`src/rtl/tm1638_spi_rx.sv`:
```
// Receive-side model of a TM1638: oversamples the strobe/clock/data bus, assembles
// LSB-first bytes, decodes commands and keeps a shadow of the 16-byte display RAM.
module tm1638_spi_rx #(
    parameter int SYNC_STAGES = 2
) (
    input  logic       i_Clk,
    input  logic       i_Rst,
    input  logic       i_SPI_Stb,
    input  logic       i_SPI_Clk,
    input  logic       i_SPI_Dio,
    input  logic [3:0] i_Ram_Addr,
    output logic [7:0] o_Ram_Data,
    output logic [7:0] o_Byte,
    output logic       o_Byte_Valid,
    output logic       o_Byte_First,
    output logic       o_Frame_Error,
    output logic       o_Display_On,
    output logic [2:0] o_Brightness,
    output logic [3:0] o_Addr,
    output logic       o_Key_Read
);

    typedef enum logic [1:0] {
        CMD_NONE = 2'b00,
        CMD_DATA = 2'b01,
        CMD_DISP = 2'b10,
        CMD_ADDR = 2'b11
    } cmd_t;

    logic [SYNC_STAGES-1:0] stb_sync, clk_sync, dio_sync;
    logic [SYNC_STAGES-1:0] live;
    logic                   stb_q, clk_q;
    logic                   stb_s, clk_s, dio_s;
    logic                   stb_rise, stb_fall, clk_rise;

    logic [2:0] bit_cnt;
    logic [7:0] shift_reg;
    logic       byte_done;
    logic       first_byte;
    logic       frame_active;
    logic       armed;
    logic       data_phase;
    logic       mode_fixed;
    logic       mode_read;
    logic [7:0] ram [16];

    assign stb_s    = stb_sync[SYNC_STAGES-1];
    assign clk_s    = clk_sync[SYNC_STAGES-1];
    assign dio_s    = dio_sync[SYNC_STAGES-1];
    assign stb_rise = ~stb_q & stb_s;
    assign stb_fall = stb_q & ~stb_s;
    assign clk_rise = ~clk_q & clk_s;

    assign o_Ram_Data = ram[i_Ram_Addr];

    // Synchronizers preset to the idle bus; `live` marks stages that hold real pin samples.
    always_ff @(posedge i_Clk or posedge i_Rst) begin
        if (i_Rst) begin
            stb_sync <= '1;
            clk_sync <= '1;
            dio_sync <= '0;
            live     <= '0;
            stb_q    <= 1'b1;
            clk_q    <= 1'b1;
        end else begin
            // NOTE: non-blocking assignments so every flop in the chain samples its pre-edge neighbour.
            stb_sync <= {stb_sync[SYNC_STAGES-2:0], i_SPI_Stb};
            clk_sync <= {clk_sync[SYNC_STAGES-2:0], i_SPI_Clk};
            dio_sync <= {dio_sync[SYNC_STAGES-2:0], i_SPI_Dio};
            live     <= {live[SYNC_STAGES-2:0], 1'b1};
            stb_q    <= stb_s;
            clk_q    <= clk_s;
        end
    end

    always_ff @(posedge i_Clk or posedge i_Rst) begin
        if (i_Rst) begin
            bit_cnt       <= '0;
            shift_reg     <= '0;
            byte_done     <= 1'b0;
            first_byte    <= 1'b0;
            frame_active  <= 1'b0;
            armed         <= 1'b0;
            data_phase    <= 1'b0;
            mode_fixed    <= 1'b0;
            mode_read     <= 1'b0;
            o_Byte        <= '0;
            o_Byte_Valid  <= 1'b0;
            o_Byte_First  <= 1'b0;
            o_Frame_Error <= 1'b0;
            o_Display_On  <= 1'b0;
            o_Brightness  <= '0;
            o_Addr        <= '0;
            o_Key_Read    <= 1'b0;
            // NOTE: the RAM shadow must read 0x00 after reset, so it is a reset flop array rather than a RAM macro.
            for (int i = 0; i < 16; i++) ram[i] <= '0;
        end else begin
            o_Byte_Valid  <= 1'b0;
            o_Key_Read    <= 1'b0;
            o_Frame_Error <= 1'b0;
            byte_done     <= 1'b0;
            // A strobe already low when reset lifts must go high once before framing is trusted.
            armed         <= armed | (live[SYNC_STAGES-1] & stb_s);

            if (byte_done) begin
                o_Byte       <= shift_reg;
                o_Byte_Valid <= 1'b1;
                o_Byte_First <= first_byte;
                first_byte   <= 1'b0;
                if (first_byte) begin
                    case (cmd_t'(shift_reg[7:6]))
                        CMD_DATA: begin
                            mode_fixed <= shift_reg[2];
                            mode_read  <= (shift_reg[1:0] == 2'b10);
                            o_Key_Read <= (shift_reg[1:0] == 2'b10);
                            data_phase <= 1'b0;
                        end
                        CMD_ADDR: begin
                            o_Addr     <= shift_reg[3:0];
                            data_phase <= ~mode_read;
                        end
                        CMD_DISP: begin
                            o_Display_On <= shift_reg[3];
                            o_Brightness <= shift_reg[2:0];
                        end
                        default: ;
                    endcase
                end else if (data_phase) begin
                    ram[o_Addr] <= shift_reg;
                    if (!mode_fixed) o_Addr <= o_Addr + 4'd1;
                end
            end

            // Framing comes after decode so a new frame start overrides the per-frame flags.
            if (stb_rise) begin
                if (bit_cnt != 3'd0) o_Frame_Error <= 1'b1;
                bit_cnt      <= '0;
                frame_active <= 1'b0;
            end else if (stb_fall && armed) begin
                frame_active <= 1'b1;
                first_byte   <= 1'b1;
                data_phase   <= 1'b0;
                if (clk_rise) begin
                    shift_reg[0] <= dio_s;
                    bit_cnt      <= 3'd1;
                end else begin
                    bit_cnt <= '0;
                end
            end else if (frame_active && clk_rise && !stb_s) begin
                shift_reg[bit_cnt] <= dio_s;
                bit_cnt            <= bit_cnt + 3'd1;
                if (bit_cnt == 3'd7) byte_done <= 1'b1;
            end
        end
    end

endmodule

```
`config.mk`:
```
export PLATFORM = asap7
export DESIGN_NAME = tm1638_spi_rx
export DESIGN_NICKNAME = d
export VERILOG_FILES = /design/src/rtl/tm1638_spi_rx.sv
export SDC_FILE = /design/constraint.sdc
export NUM_CORES = 1
export LEC_CHECK = 0
export ABC_AREA = 1
export BUFFER_PORTS_ARGS = -buffer_cell BUFx2_ASAP7_75t_R
export CAP_MARGIN = 20
export CORE_ASPECT_RATIO = 0.6
export CORE_UTILIZATION = 28
export CORNER = BC
export CTS_CLUSTER_DIAMETER = 40
export CTS_CLUSTER_SIZE = 10
export DETAILED_ROUTE_END_ITERATION = 7
export GPL_ROUTABILITY_DRIVEN = 1
export PLACE_DENSITY = 0.46
export SLEW_MARGIN = 20
export SYNTH_ARGS = -nofsm -noshare
export SYNTH_HDL_FRONTEND = slang
export SYNTH_SLANG_ARGS = --single-unit
```
`constraint.sdc`:
```
# times in ps, capacitances in fF
create_clock -name i_Clk -period 660 [get_ports i_Clk]
set_input_delay 33 -clock i_Clk [delete_from_list [all_inputs] [get_ports i_Clk]]
set_output_delay 33 -clock i_Clk [all_outputs]
set_load 10 [all_outputs]
```
# Word-level counts from Yosys, hierarchy flattened
# Cells that the tools add are included.
# op_classes
n_bitwise,14
n_eq_ne,8
add_sub_neg,2
reduce_logical,17
muxes,40
n_lt_le_gt_ge,5
# ops
operator,n
$bwmux 128,1
$bmux 8 s4,1
$demux 8 s4,1
$mux 1,24
$mux 8,3
$mux 4,4
$reduce_and 3->1,5
$ge 5x5->1 const B,2
$not 4->5,2
$mux 3,3
$bwmux 8,1
$not 1->1,7
$eq 2x2->1 const B,3
$reduce_bool 2->1,3
$reduce_bool 3->1,2
$logic_and 1x1->1,5
$lt 5x1->1 const B,1
$add 4x1->4 const B,1
$and 1x1->1,4
$lt 3x4->1 const B,1
$ne 2x2->1 const B,2
$reduce_and 4->1,1
$add 3x1->3 const B,1
$demux 1 s3,1
7 further kinds,7
# word_totals
out_inout_bits,28
elab_cells,126
reg_bits,176

# Logic depth before layout (Yosys ltp)
# Gate-level depths: netlist of the first run.
# depth
word_depth,7
depth_mapped,8
depth_no_buf,7

# Worst setup path before layout of the first run
# OpenSTA, ideal clock, no wires.
# synth_timing
path_type,input to output
start,input i_Ram_Addr[2]
end,output o_Ram_Data[5]
arrival_time_ps,174.8
stages,7
required_ps,627.0
setup_slack_ps,452.2
cell_sequence,BUFx3 > INVx1 > BUFx3 > AOI21x1 > AOI21x1 > NAND2x1 > NAND2x1
# synth_between
elab_chain_cells,4
# synth_rtl
element,line_no,text
start: declaration,11,"input logic [3:0] i_Ram_Addr,"
$not 4->5 (implied by the code),54,assign o_Ram_Data = ram[i_Ram_Addr];
$bmux 8 s4,54,
$mux 8 (implied by the code) (2 in series),54,
end: declaration,12,"output logic [7:0] o_Ram_Data,"
# Every way passes these cells. The select of a mux whose other input is x is not followed.

# Worst setup path in the final report of the first run
# layout_timing
start,input i_Ram_Addr[0]
end,output o_Ram_Data[4]
# The elaborated chain is that of the path after synthesis.

==> metrics.log, run 1 <==
[metrics] status: finished, final reports clean
[metrics] arrival time of data at the critical path endpoint: 322 ps
[metrics] Final Hold Viols: 0
[metrics] core area: between 500 and 600 um^2
[metrics] Net Switching: 291 uW
[metrics] register bit count reported by yosys: roughly 180
[metrics] number of DRC violations after detailed routing: 0
[metrics] relative slew slack: 32.2%
[metrics] main area contributors after synthesis: DFFASRHQNx1_ASAP7_75t_R, AOI21x1_ASAP7_75t_R, OAI21x1_ASAP7_75t_R, NAND2x1_ASAP7_75t_R, NOR2x1_ASAP7_75t_R
[metrics] final clock skew: 6.56 ps
[metrics] Iteration-0 DRC Markers: 200
[metrics] starting utilization of the core area: ~29%
[metrics] kind of path behind the tightest hold check: in -> async
[metrics] top library cells by usage in the layout, fill and taps aside: TIEHIx1_ASAP7_75t_R, DFFASRHQNx1_ASAP7_75t_R, AOI21x1_ASAP7_75t_R, OAI21x1_ASAP7_75t_R, NAND2x1_ASAP7_75t_R
[metrics] RSZ-0062 raised after global routing: false
[metrics] internal power: between 500 and 600 uW
[metrics] Synth area leader: DFFASRHQNx1_ASAP7_75t_R
[metrics] # port buffers: 36
[metrics] leading cell type in the layout, fill and taps excluded: TIEHIx1_ASAP7_75t_R
[metrics] simple-gate area share of the yosys netlist: 23.2%
[metrics] Syn. warnings: 1
[metrics] Post-DRT Antenna Nets: 0
[metrics] post-detailed-route via-to-cell ratio: 7.11
[metrics] Final Max Tran Viols: 0
[metrics] total routed wire length on the M2 layer: 1.89 mm
[metrics] relative area change from synthesis to final layout: 10.8%
[metrics] period utilization: 53.8%
[metrics] Worst VDD drop: 2.42 mV
[metrics] routed length per placed instance: 2.78 um
[metrics] Diodes inserted: 0
[metrics] worst slew pin tran: 217 ps
[metrics] Fill cells: 2559
[metrics] unique cell type count in the Yosys netlist: 33
[metrics] vertical extent of the die: 20.1 um
[metrics] wire length of the first global-routing pass: 5.63 mm
[metrics] crit start category: primary input
[metrics] xor and xnor fraction of the mapped netlist area: 0.104%
[metrics] area share of the leading cell type in the synthesized netlist: between 40% and 50%
[metrics] Switching Fraction: between 30 and 40%
[metrics] setup total negative slack: 0 ps
[metrics] total clock buffers created by CTS: 17
[metrics] number of global-route vias before repair: 8561
[metrics] proportion of layout cells with a drive suffix above 1: around 13%
[metrics] worst setup path category: in -> out
[metrics] total power: slightly above 800 uW
[metrics] part of the total power dissipated in the clock network: 57.4%
[metrics] top fanout value on the critical path: 46
[metrics] syn_area_per_cell: 0.150 um^2
[metrics] H-tree levels: 4
[metrics] share of power burned in registers: 29.6%
[metrics] overall fraction of global-route tracks in use: 7.31%
[metrics] post-synthesis cell count: 1026
[metrics] Adder-Cell Fraction of Synth Area: 0%
[metrics] total detailed-routing wirelength: 3.84 mm
[metrics] CTS clock-pin slew for the worst setup and hold paths: 15 ps
[metrics] most used flip-flop cell after synthesis: DFFASRHQNx1_ASAP7_75t_R
[metrics] WP data required: approximately 630 ps
[metrics] routed length on M4: 258 um
[metrics] Peak Freq: 2820 MHz
[metrics] CTS tree: built
[metrics] number of setup buffers added after CTS: 0
[metrics] fraction of the mapped netlist area in compound gates: around 24%
[metrics] clock period minus worst slack: 355 ps
[metrics] fraction of registers with async set/reset: 100%
[metrics] total number of clock tree sinks: 176
[metrics] Post-layout nets: 1209
[metrics] GP Congestion: 0.567
[metrics] max-capacitance violation count: 0
[metrics] Ports: 37
[metrics] largest net degree at the start of global routing: 89
[metrics] length of routed M3 wiring: 1.65 mm
[metrics] leakage power: 0.0742 uW
[metrics] R2R cell count: 5
[metrics] number of iterations in the first detailed-routing pass: 4
[metrics] clk buf depth: 2
[metrics] Die Area: roughly 650 um^2
[metrics] root buffer selected by CTS: BUFx8_ASAP7_75t_R
[metrics] main combinational cell family by area after synthesis: compound AO/OA/AOI/OAI gates
[metrics] sum of overflow across all layers after global routing: 0
[metrics] count of cells resized by post-cts repair: 0
[metrics] vias post-DR: 9799
[metrics] Power Density: 4790 mW/mm^2
[metrics] share of synthesized area occupied by flip-flops and latches: a little over two fifths
[metrics] part of the power in combinational logic: 13.0%
[metrics] Horiz. Die Dim: 32.2 um
[metrics] netlist area before placement: 154 um^2
[metrics] max FFs per register: 128
[metrics] count of final setup violators: 0
[metrics] Final Hold Slack: approximately 5.4 ps
[metrics] CP Capture Type: output pin
[metrics] clock latency on the worst-skew pair: 63 ps
[metrics] Rows: 66
[metrics] placed wire-length estimate after detailed placement: about 2.6 mm
repair_timing:
item,4_1_cts,5_1_grt
hold buffers,14,0
endpoints found under the hold margin,35,0
endpoints found under the setup margin,0,0
layout make-up:
cell class | instances | area [um^2] | share of cell area [%]
Clock buffer | 19 | 5.77 | 3.39
Clock inverter | 13 | 2.61 | 1.53
Inverter | 115 | 5.31 | 3.12
Multi-Input combinational cell | 658 | 73.0 | 42.9
Sequential cell | 176 | 66.7 | 39.2
Tap cell | 166 | 4.84 | 2.84
Tie cell | 177 | 7.74 | 4.55
Timing Repair Buffer | 55 | 4.20 | 2.47
critical path, cell delays in order:
cell                 delay [ps]
BUFx2_ASAP7_75t_R            30
INVx2_ASAP7_75t_R            80
BUFx6f_ASAP7_75t_R           47
AOI21x1_ASAP7_75t_R          15
AOI21x1_ASAP7_75t_R          10
AOI21x1_ASAP7_75t_R          14
NAND2x1_ASAP7_75t_R          10
NAND2x1_ASAP7_75t_R          11
BUFx2_ASAP7_75t_R            27
power groups by stage:
stage | clock network (uW) | logic, uW | registers (uW)
floorplan | 0 | 95.6 | 238
global placement | 0 | 105 | 247
detailed placement | 0 | 105 | 247
CTS | 474 | 107 | 241
global route | 487 | 112 | 241
finish | 468 | 106 | 241
stage by stage:
step | area (um^2) | utilization (%) | std cells | setup WS (ps)
floorplan | 161 | - | 1202 | 165
global placement | 161 | 29.9 | 1333 | 313
detailed placement | 161 | 29.9 | 1333 | 314
CTS | 170 | 31.6 | 1379 | 318
global route | 170 | 31.6 | 1379 | 291
finish | 170 | 31.6 | 1379 | 305
final timing paths:
path / start / end / slack (ps)
min in group i_Clk: i_SPI_Clk / clk_sync[0] / 14
worst min-delay path: i_Rst / dio_sync[0] / 5
worst min register to register: live[0] / live[1] / 29
worst max register to register: byte_done / ram[96] / 322
max in group asynchronous: i_Rst / ram[47] / 530
worst max-delay path: i_Ram_Addr[0] / o_Ram_Data[4] / 305
synthesized netlist by cell type (all sizes together), types with 4 or more instances:
cell         n
AND2         9
AND3         8
AO21        36
AOI21      164
BUF         76
DFFASRHQN  176
INV        115
NAND2      125
NAND3       47
NOR2       132
NOR3         4
OAI21      119
OR2          5
routing by layer:
metal	global-route usage, %	part of all wire [%]
M5	1.02	1.2
M3	12.4	43
M6	0	0
M7	0	0
M2	20.4	49
M4	2.25	6.7
cells by family (layout without fill, tap and decap cells):
group           count (synthesis)  in the layout
flops                         176            176
other cells                     1            177
simple gates                  331            331
buf+inv                       191            202
compound gates                326            326
xor+xnor                        1              1
No activity file was read; power rests on OpenSTA's default activity.
==> run 2: changes to the inputs <==
Settings changed: PLACE_DENSITY 0.46 to 0.47.
Clock period 660 ps to 300 ps, I/O delays scaled along.
==> run 2 against run 1 <==
Compared with the run above: critical path depth is 5 lower; sequential cell count unchanged; clock skew grew 2.7 ps; count of clock-buffer cells in the layout up 7; non-clock buffer count grew 35; worst hold slack improved by 2.6 ps; first-iteration DRC count down 46%; die area stayed put; clock power increased by 120%; wire length down 6.6%; via count shrank 1.3%; largest power group unchanged.
==> metrics.log, run 2 (same netlist as run 1, synthesis figures left out) <==
[metrics] vertical extent of the die: between 20 and 25 um
[metrics] max-capacitance violation count: 0
[metrics] top fanout value on the critical path: 16
[metrics] Ports: 37
[metrics] Final Instance Area: approximately 170 um^2
[metrics] number of DRC violations after detailed routing: 0
[metrics] routed length per placed instance: 2.54 um
[metrics] total number of clock tree sinks: 176
[metrics] total power: 1820 uW
[metrics] largest net degree at the start of global routing: 65
[metrics] clock period minus worst slack: 249 ps
[metrics] worst hold path depth: 6
[metrics] kind of path behind the tightest hold check: in -> reg
[metrics] RSZ-0062 raised after global routing: false
[metrics] placed wire-length estimate after detailed placement: 2.48 mm
[metrics] Post-DRT Antenna Nets: 0
[metrics] total clock buffers created by CTS: 17
[metrics] placed standard-cell area: 164 um^2
[metrics] # port buffers: 36
[metrics] vias post-DR: 9671
[metrics] Iteration-0 DRC Markers: about 110
[metrics] total detailed-routing wirelength: 3.59 mm
[metrics] worst slew pin tran: between 150 and 200 ps
[metrics] CP Capture Type: flop
[metrics] Diodes inserted: 0
[metrics] number of global-route vias before repair: between 8000 and 9000
[metrics] H-tree levels: 4
[metrics] GP Congestion: 0.543
[metrics] sum of overflow across all layers after global routing: 0
[metrics] Peak Freq: between 4000 and 5000 MHz
[metrics] arrival time of data at the critical path endpoint: roughly 300 ps
[metrics] post-layout utilization of the core: 32.0%
[metrics] Horiz. Die Dim: 32.2 um
[metrics] clk buf depth: 2
[metrics] worst setup path category: reg -> reg
[metrics] Final Hold Viols: 0
[metrics] Hold-fix buffers, CTS: 19
[metrics] core area: 538 um^2
[metrics] Worst VDD drop: approximately 6.2 mV
[metrics] Post-layout nets: roughly 1200
[metrics] count of cells resized by post-cts repair: 0
[metrics] starting utilization of the core area: 28.5%
[metrics] CTS clock-pin slew for the worst setup and hold paths: 12 ps
[metrics] root buffer selected by CTS: BUFx8_ASAP7_75t_R
[metrics] period utilization: 82.9%
[metrics] number of setup buffers added after CTS: 0
[metrics] proportion of layout cells with a drive suffix above 1: 15.1%
[metrics] crit start category: flop
[metrics] clock latency on the worst-skew pair: ~64 ps
[metrics] final clock skew: 9.28 ps
[metrics] top library cells by usage in the layout, fill and taps aside: TIEHIx1_ASAP7_75t_R, DFFASRHQNx1_ASAP7_75t_R, AOI21x1_ASAP7_75t_R, OAI21x1_ASAP7_75t_R, NAND2x1_ASAP7_75t_R
[metrics] leading cell type in the layout, fill and taps excluded: TIEHIx1_ASAP7_75t_R
[metrics] slack of the worst reg-to-reg path: ~51 ps
[metrics] setup total negative slack: 0 ps
[metrics] CTS tree: built
[metrics] relative slew slack: 47.0%
[metrics] overall fraction of global-route tracks in use: 6.83%
[metrics] Rows: 66
[metrics] WP data required: 343 ps
[metrics] count of final setup violators: 0
[metrics] leakage power: 0.0779 uW
[metrics] post-detailed-route via-to-cell ratio: 6.84
[metrics] relative area change from synthesis to final layout: 12.2%
[metrics] Final Max Tran Viols: 0
[metrics] R2R cell count: 4
[metrics] wire length of the first global-routing pass: 5.34 mm
[metrics] status: finished, final reports clean
[metrics] Die Area: between 600 and 700 um^2
[metrics] Power Density: 10600 mW/mm^2
[metrics] number of iterations in the first detailed-routing pass: 5
[metrics] max FFs per register: 128
==> run 2: stage by stage <==
stage | instances | setup WS, ps | hold slack, ps
floorplan | 1202 | 50.9 | 5.03
global placement | 1363 | 63.6 | 16.1
detailed placement | 1363 | 60.3 | 16.1
CTS | 1414 | 54.2 | 1.34
global route | 1414 | 41.6 | 4.69
finish | 1414 | 51.2 | 8.03
==> run 2: final cells by class <==
| type | instances | area, um^2 |
|---|---|---|
| fill | 2548 | 366 |
| multi-input combinational | 658 | 73.0 |
| sequential | 176 | 66.7 |
| tie | 177 | 7.74 |
| timing repair buffer | 90 | 7.42 |
| clock buffer | 26 | 6.85 |
| inverter | 115 | 5.32 |
| tap | 166 | 4.84 |
| clock inverter | 6 | 0.510 |
==> run 2: power breakdown <==
| part | switching [uW] | internal, uW | total [uW] | leakage, uW |
|---|---|---|---|---|
| combinational | 194 | 63.4 | 258 | 0.0530 |
| sequential | 8.03 | 509 | 517 | 0.0178 |
| clock | 394 | 655 | 1050 | 0.00713 |
| total | 596 | 1230 | 1820 | 0.0779 |
==> run 2: path summary, 6_finish.rpt <==
check | from | endpoint
max | o_Addr[0] | ram[23]
min | i_SPI_Clk | clk_sync[0]
max reg2reg | o_Addr[0] | ram[23]
min reg2reg | live[0] | live[1]
max in group asynchronous | i_Rst | ram[7]
min in group asynchronous | i_Rst | ram[102]
==> run 2: metal layers <==
metal	wire, um	up-vias	GRT usage (%)	share of wire, %
M1	-	3520	-	-
M2	1800	5761	19.2	50
M3	1530	342	11.5	43
M4	192	46	1.47	5.4
M5	62	2	1.52	1.7
M6	0	0	0	0
M7	0	-	0	0
==> run 2: critical path, cell delays in order, from the launching register on <==
cell and delay (ps):
DFFASRHQNx1_ASAP7_75t_R 63, NOR2x2_ASAP7_75t_R 47, NAND3x2_ASAP7_75t_R 63, NOR2x1_ASAP7_75t_R 19, AOI21x1_ASAP7_75t_R 12
==> run 3: changes to the inputs <==
Settings changed: ABC_AREA 1 to 0.
Clock period 300 ps to 215 ps, I/O delays scaled along.
==> run 3 against run 2 <==
Compared with the run above: the run now ends with setup timing unresolved; setup slack worse by 66 ps; register-to-register slack worse by 38 ps; worst hold slack got worse by 1.0 ps; largest power group unchanged; cell area fell by 7.7%; critical path depth increased by 1; area after synthesis shrank 12%; sequential power rose by 39%; power is 32% higher; sequential share of layout area grew 3.2 points; clock skew fell by 3.6 ps; count of clock-buffer cells in the layout down 5; wire length up 6.1%; largest cell class is now sequential cells.
==> metrics.log, run 3 <==
[metrics] total routed wire length on the M2 layer: 1.89 mm
[metrics] status: finished, violations left
[metrics] Horiz. Die Dim: 30.4 um
[metrics] most instantiated cells after synthesis: DFFASRHQNx1_ASAP7_75t_R, NAND2x1_ASAP7_75t_R, OA21x2_ASAP7_75t_R
[metrics] Rows: 62
[metrics] CTS tree: built
[metrics] leading cell type in the layout, fill and taps excluded: TIEHIx1_ASAP7_75t_R
[metrics] number of global-route vias before repair: 8167
[metrics] worst-case setup slack after placement: 22.2 ps
[metrics] placed wire-length estimate after detailed placement: 2.62 mm
[metrics] clock period minus worst slack: 229 ps
[metrics] Die Area: slightly below 600 um^2
[metrics] Post-layout nets: 1181
[metrics] max-capacitance violation count: 0
[metrics] number of DRC violations after detailed routing: 0
[metrics] overall fraction of global-route tracks in use: 7.88%
[metrics] vias post-DR: 10100
[metrics] Reg-to-Reg End: ram[35]
[metrics] wire length of the first global-routing pass: between 5 and 6 mm
[metrics] count of final setup violators: 8
[metrics] root buffer selected by CTS: BUFx8_ASAP7_75t_R
[metrics] final clock skew: 5.65 ps
[metrics] total power: roughly 2400 uW
[metrics] length of routed M3 wiring: 1.53 mm
[metrics] syn_area_per_cell: 0.145 um^2
[metrics] worst hold path depth: 6
[metrics] total detailed-routing wirelength: around 3.8 mm
[metrics] post-detailed-route via-to-cell ratio: 7.54
[metrics] register bit count reported by yosys: 176
[metrics] area share of the leading cell type in the synthesized netlist: about half
[metrics] unique cell type count in the Yosys netlist: 34
[metrics] max FFs per register: around 130
[metrics] Syn. warnings: 1
[metrics] worst slew pin tran: 118 ps
[metrics] Final Max Tran Viols: 0
[metrics] R2R cell count: 5
[metrics] RSZ-0062 raised after global routing: true
[metrics] WP data required: 204 ps
[metrics] post-synthesis cell count: 930
[metrics] most used flip-flop cell after synthesis: DFFASRHQNx1_ASAP7_75t_R
[metrics] vertical extent of the die: 19.0 um
[metrics] placed standard-cell area: 149 um^2
[metrics] violated checks: setup timing
[metrics] Iteration-0 DRC Markers: 385
[metrics] number of iterations in the first detailed-routing pass: 4
[metrics] # port buffers: 36
[metrics] proportion of layout cells with a drive suffix above 1: 31.4%
[metrics] arrival time of data at the critical path endpoint: ~220 ps
[metrics] CP Capture Type: output pin
[metrics] Final Hold Viols: 0
[metrics] Final Instance Area: 159 um^2
[metrics] Fill cells: 2309
[metrics] fraction of registers with async set/reset: 100%
[metrics] share of synthesized area occupied by flip-flops and latches: 49.3%
[metrics] worst setup path category: reg -> out
[metrics] total clock buffers created by CTS: 17
[metrics] CTS clock-pin slew for the worst setup and hold paths: approximately 12 ps
[metrics] slack of the worst reg-to-reg path: 13 ps
[metrics] relative area change from synthesis to final layout: 17.6%
[metrics] top fanout value on the critical path: 2
[metrics] r2r startpoint: byte_done
[metrics] setup slack of the critical path after layout: -14.3 ps
[metrics] Ports: 37
[metrics] core area: 475 um^2
[metrics] Post-DRT Antenna Nets: 0
[metrics] routed length per placed instance: 2.84 um
[metrics] Synth area leader: DFFASRHQNx1_ASAP7_75t_R
[metrics] routed length on M4: ~320 um
[metrics] crit start category: flop
[metrics] period utilization: 107%
[metrics] largest net degree at the start of global routing: 41
[metrics] netlist area before placement: 135 um^2
[metrics] Diodes inserted: 0
[metrics] relative slew slack: between 60% and 70%
[metrics] main area contributors after synthesis: DFFASRHQNx1_ASAP7_75t_R, OA21x2_ASAP7_75t_R, NAND2x1_ASAP7_75t_R, OA211x2_ASAP7_75t_R, AOI21x1_ASAP7_75t_R
[metrics] worst hold path startpoint: i_SPI_Stb
[metrics] top library cells by usage in the layout, fill and taps aside: TIEHIx1_ASAP7_75t_R, DFFASRHQNx1_ASAP7_75t_R, NAND2x1_ASAP7_75t_R, OA21x2_ASAP7_75t_R, INVx1_ASAP7_75t_R
[metrics] total number of clock tree sinks: 176
[metrics] kind of path behind the tightest hold check: in -> reg
[metrics] capture endpoint of the worst hold path: stb_sync[0]
[metrics] clk buf depth: 2
[metrics] Power Density: 15200 mW/mm^2
[metrics] Worst VDD drop: 8.37 mV
[metrics] starting utilization of the core area: 28.5%
[metrics] GP Congestion: 0.605
[metrics] clock latency on the worst-skew pair: 62 ps
[metrics] Peak Freq: 4360 MHz
[metrics] cell with the most instances after synthesis: DFFASRHQNx1_ASAP7_75t_R
[metrics] leakage power: roughly 0.086 uW
[metrics] H-tree levels: 4
[metrics] sum of overflow across all layers after global routing: 0
==> run 3: cell count changes after synthesis, sizes merged, moves of 7 or more <==
cell and delta:
NAND3 -47, OA33 +8, OR3 +39, OAI21 -116, OA21 +115, OA211 +67, AND5 +10, NOR2 -122
AOI21 -107, OR4 +15, AND3 +36, OR5 +8, NAND2 -7
==> run 3: cells by family (layout without fill, tap and decap cells) <==
logic type,after synthesis,count (layout),share of synthesized area [%]
AO/OA/AOI/OAI,299,299,24.0
buffers and inverters,194,273,8.61
other,1,177,0.0323
flip-flops,176,176,49.3
AND/OR/NAND/NOR,260,260,18.1
==> run 3: area by class of cell <==
class | instances | area (um^2) | share of cell area, %
repair buffers | 123 | 11.0 | 6.91
well taps | 156 | 4.55 | 2.86
tie cells | 177 | 7.74 | 4.87
inverters | 118 | 5.29 | 3.33
multi-input cells | 559 | 56.9 | 35.8
flip-flops and latches | 176 | 66.7 | 41.9
clock buffers | 21 | 5.96 | 3.75
clock inverters | 11 | 0.948 | 0.596
==> run 3: metal layers <==
metal  track usage (%)  vias up
M7                   0        -
M3                12.4      591
M4                2.32       52
M6                   0        2
M1                   -     3491
M5                1.42        2
M2                22.9     5970
==> run 3: through the flow <==
| step | cells | util (%) | hold slack (ps) | setup TNS [ps] |
|---|---|---|---|---|
| 2_1_floorplan | 1106 | - | 0.778 | 0 |
| 3_3_place_gp | 1279 | 31.5 | 12.1 | 0 |
| 3_5_place_dp | 1279 | 31.5 | 12.1 | 0 |
| 4_1_cts | 1334 | 33.4 | 2.63 | -116 |
| 5_1_grt | 1341 | 33.5 | 5.57 | -118 |
| 6_report | 1341 | 33.5 | 6.98 | -75.7 |
==> run 3: report_power, final <==
| group | internal, uW | switching (uW) |
|---|---|---|
| Clock | 819 | 569 |
| Sequential | 709 | 10.4 |
| Combinational | 96.2 | 213 |
| Total | 1620 | 792 |
==> run 3: worst max-delay path, stage by stage, from the launching register on <==
cell                     delay (ps)
DFFASRHQNx1_ASAP7_75t_R          49
NAND2x1_ASAP7_75t_R               8
OA211x2_ASAP7_75t_R              30
OA33x2_ASAP7_75t_R               31
AND3x1_ASAP7_75t_R               16
BUFx6f_ASAP7_75t_R               18
==> run 3: worst max-delay path by stage <==
| stage | startpoint | end | depth (start not counted) |
|---|---|---|---|
| after floorplan | o_Addr[3] | ram[88] | 6 |
| after global placement | o_Addr[0] | ram[3] | 5 |
| after detailed placement | byte_done | ram[39] | 5 |
| after CTS | ram[3] | o_Ram_Data[3] | 5 |
| after global routing | ram[6] | o_Ram_Data[6] | 5 |
| final | ram[6] | o_Ram_Data[6] | 5 |
==> run 3: repair_timing <==
| action | 4_1_cts | 5_1_grt |
|---|---|---|
| pin swaps | 15 | 16 |
| setup endpoints to repair | 8 | 8 |
| resized for setup | 24 | 0 |
| setup buffers | 3 | 7 |
| hold endpoints to repair | 52 | 0 |
| gates cloned | 0 | 0 |
| hold buffers | 20 | 0 |
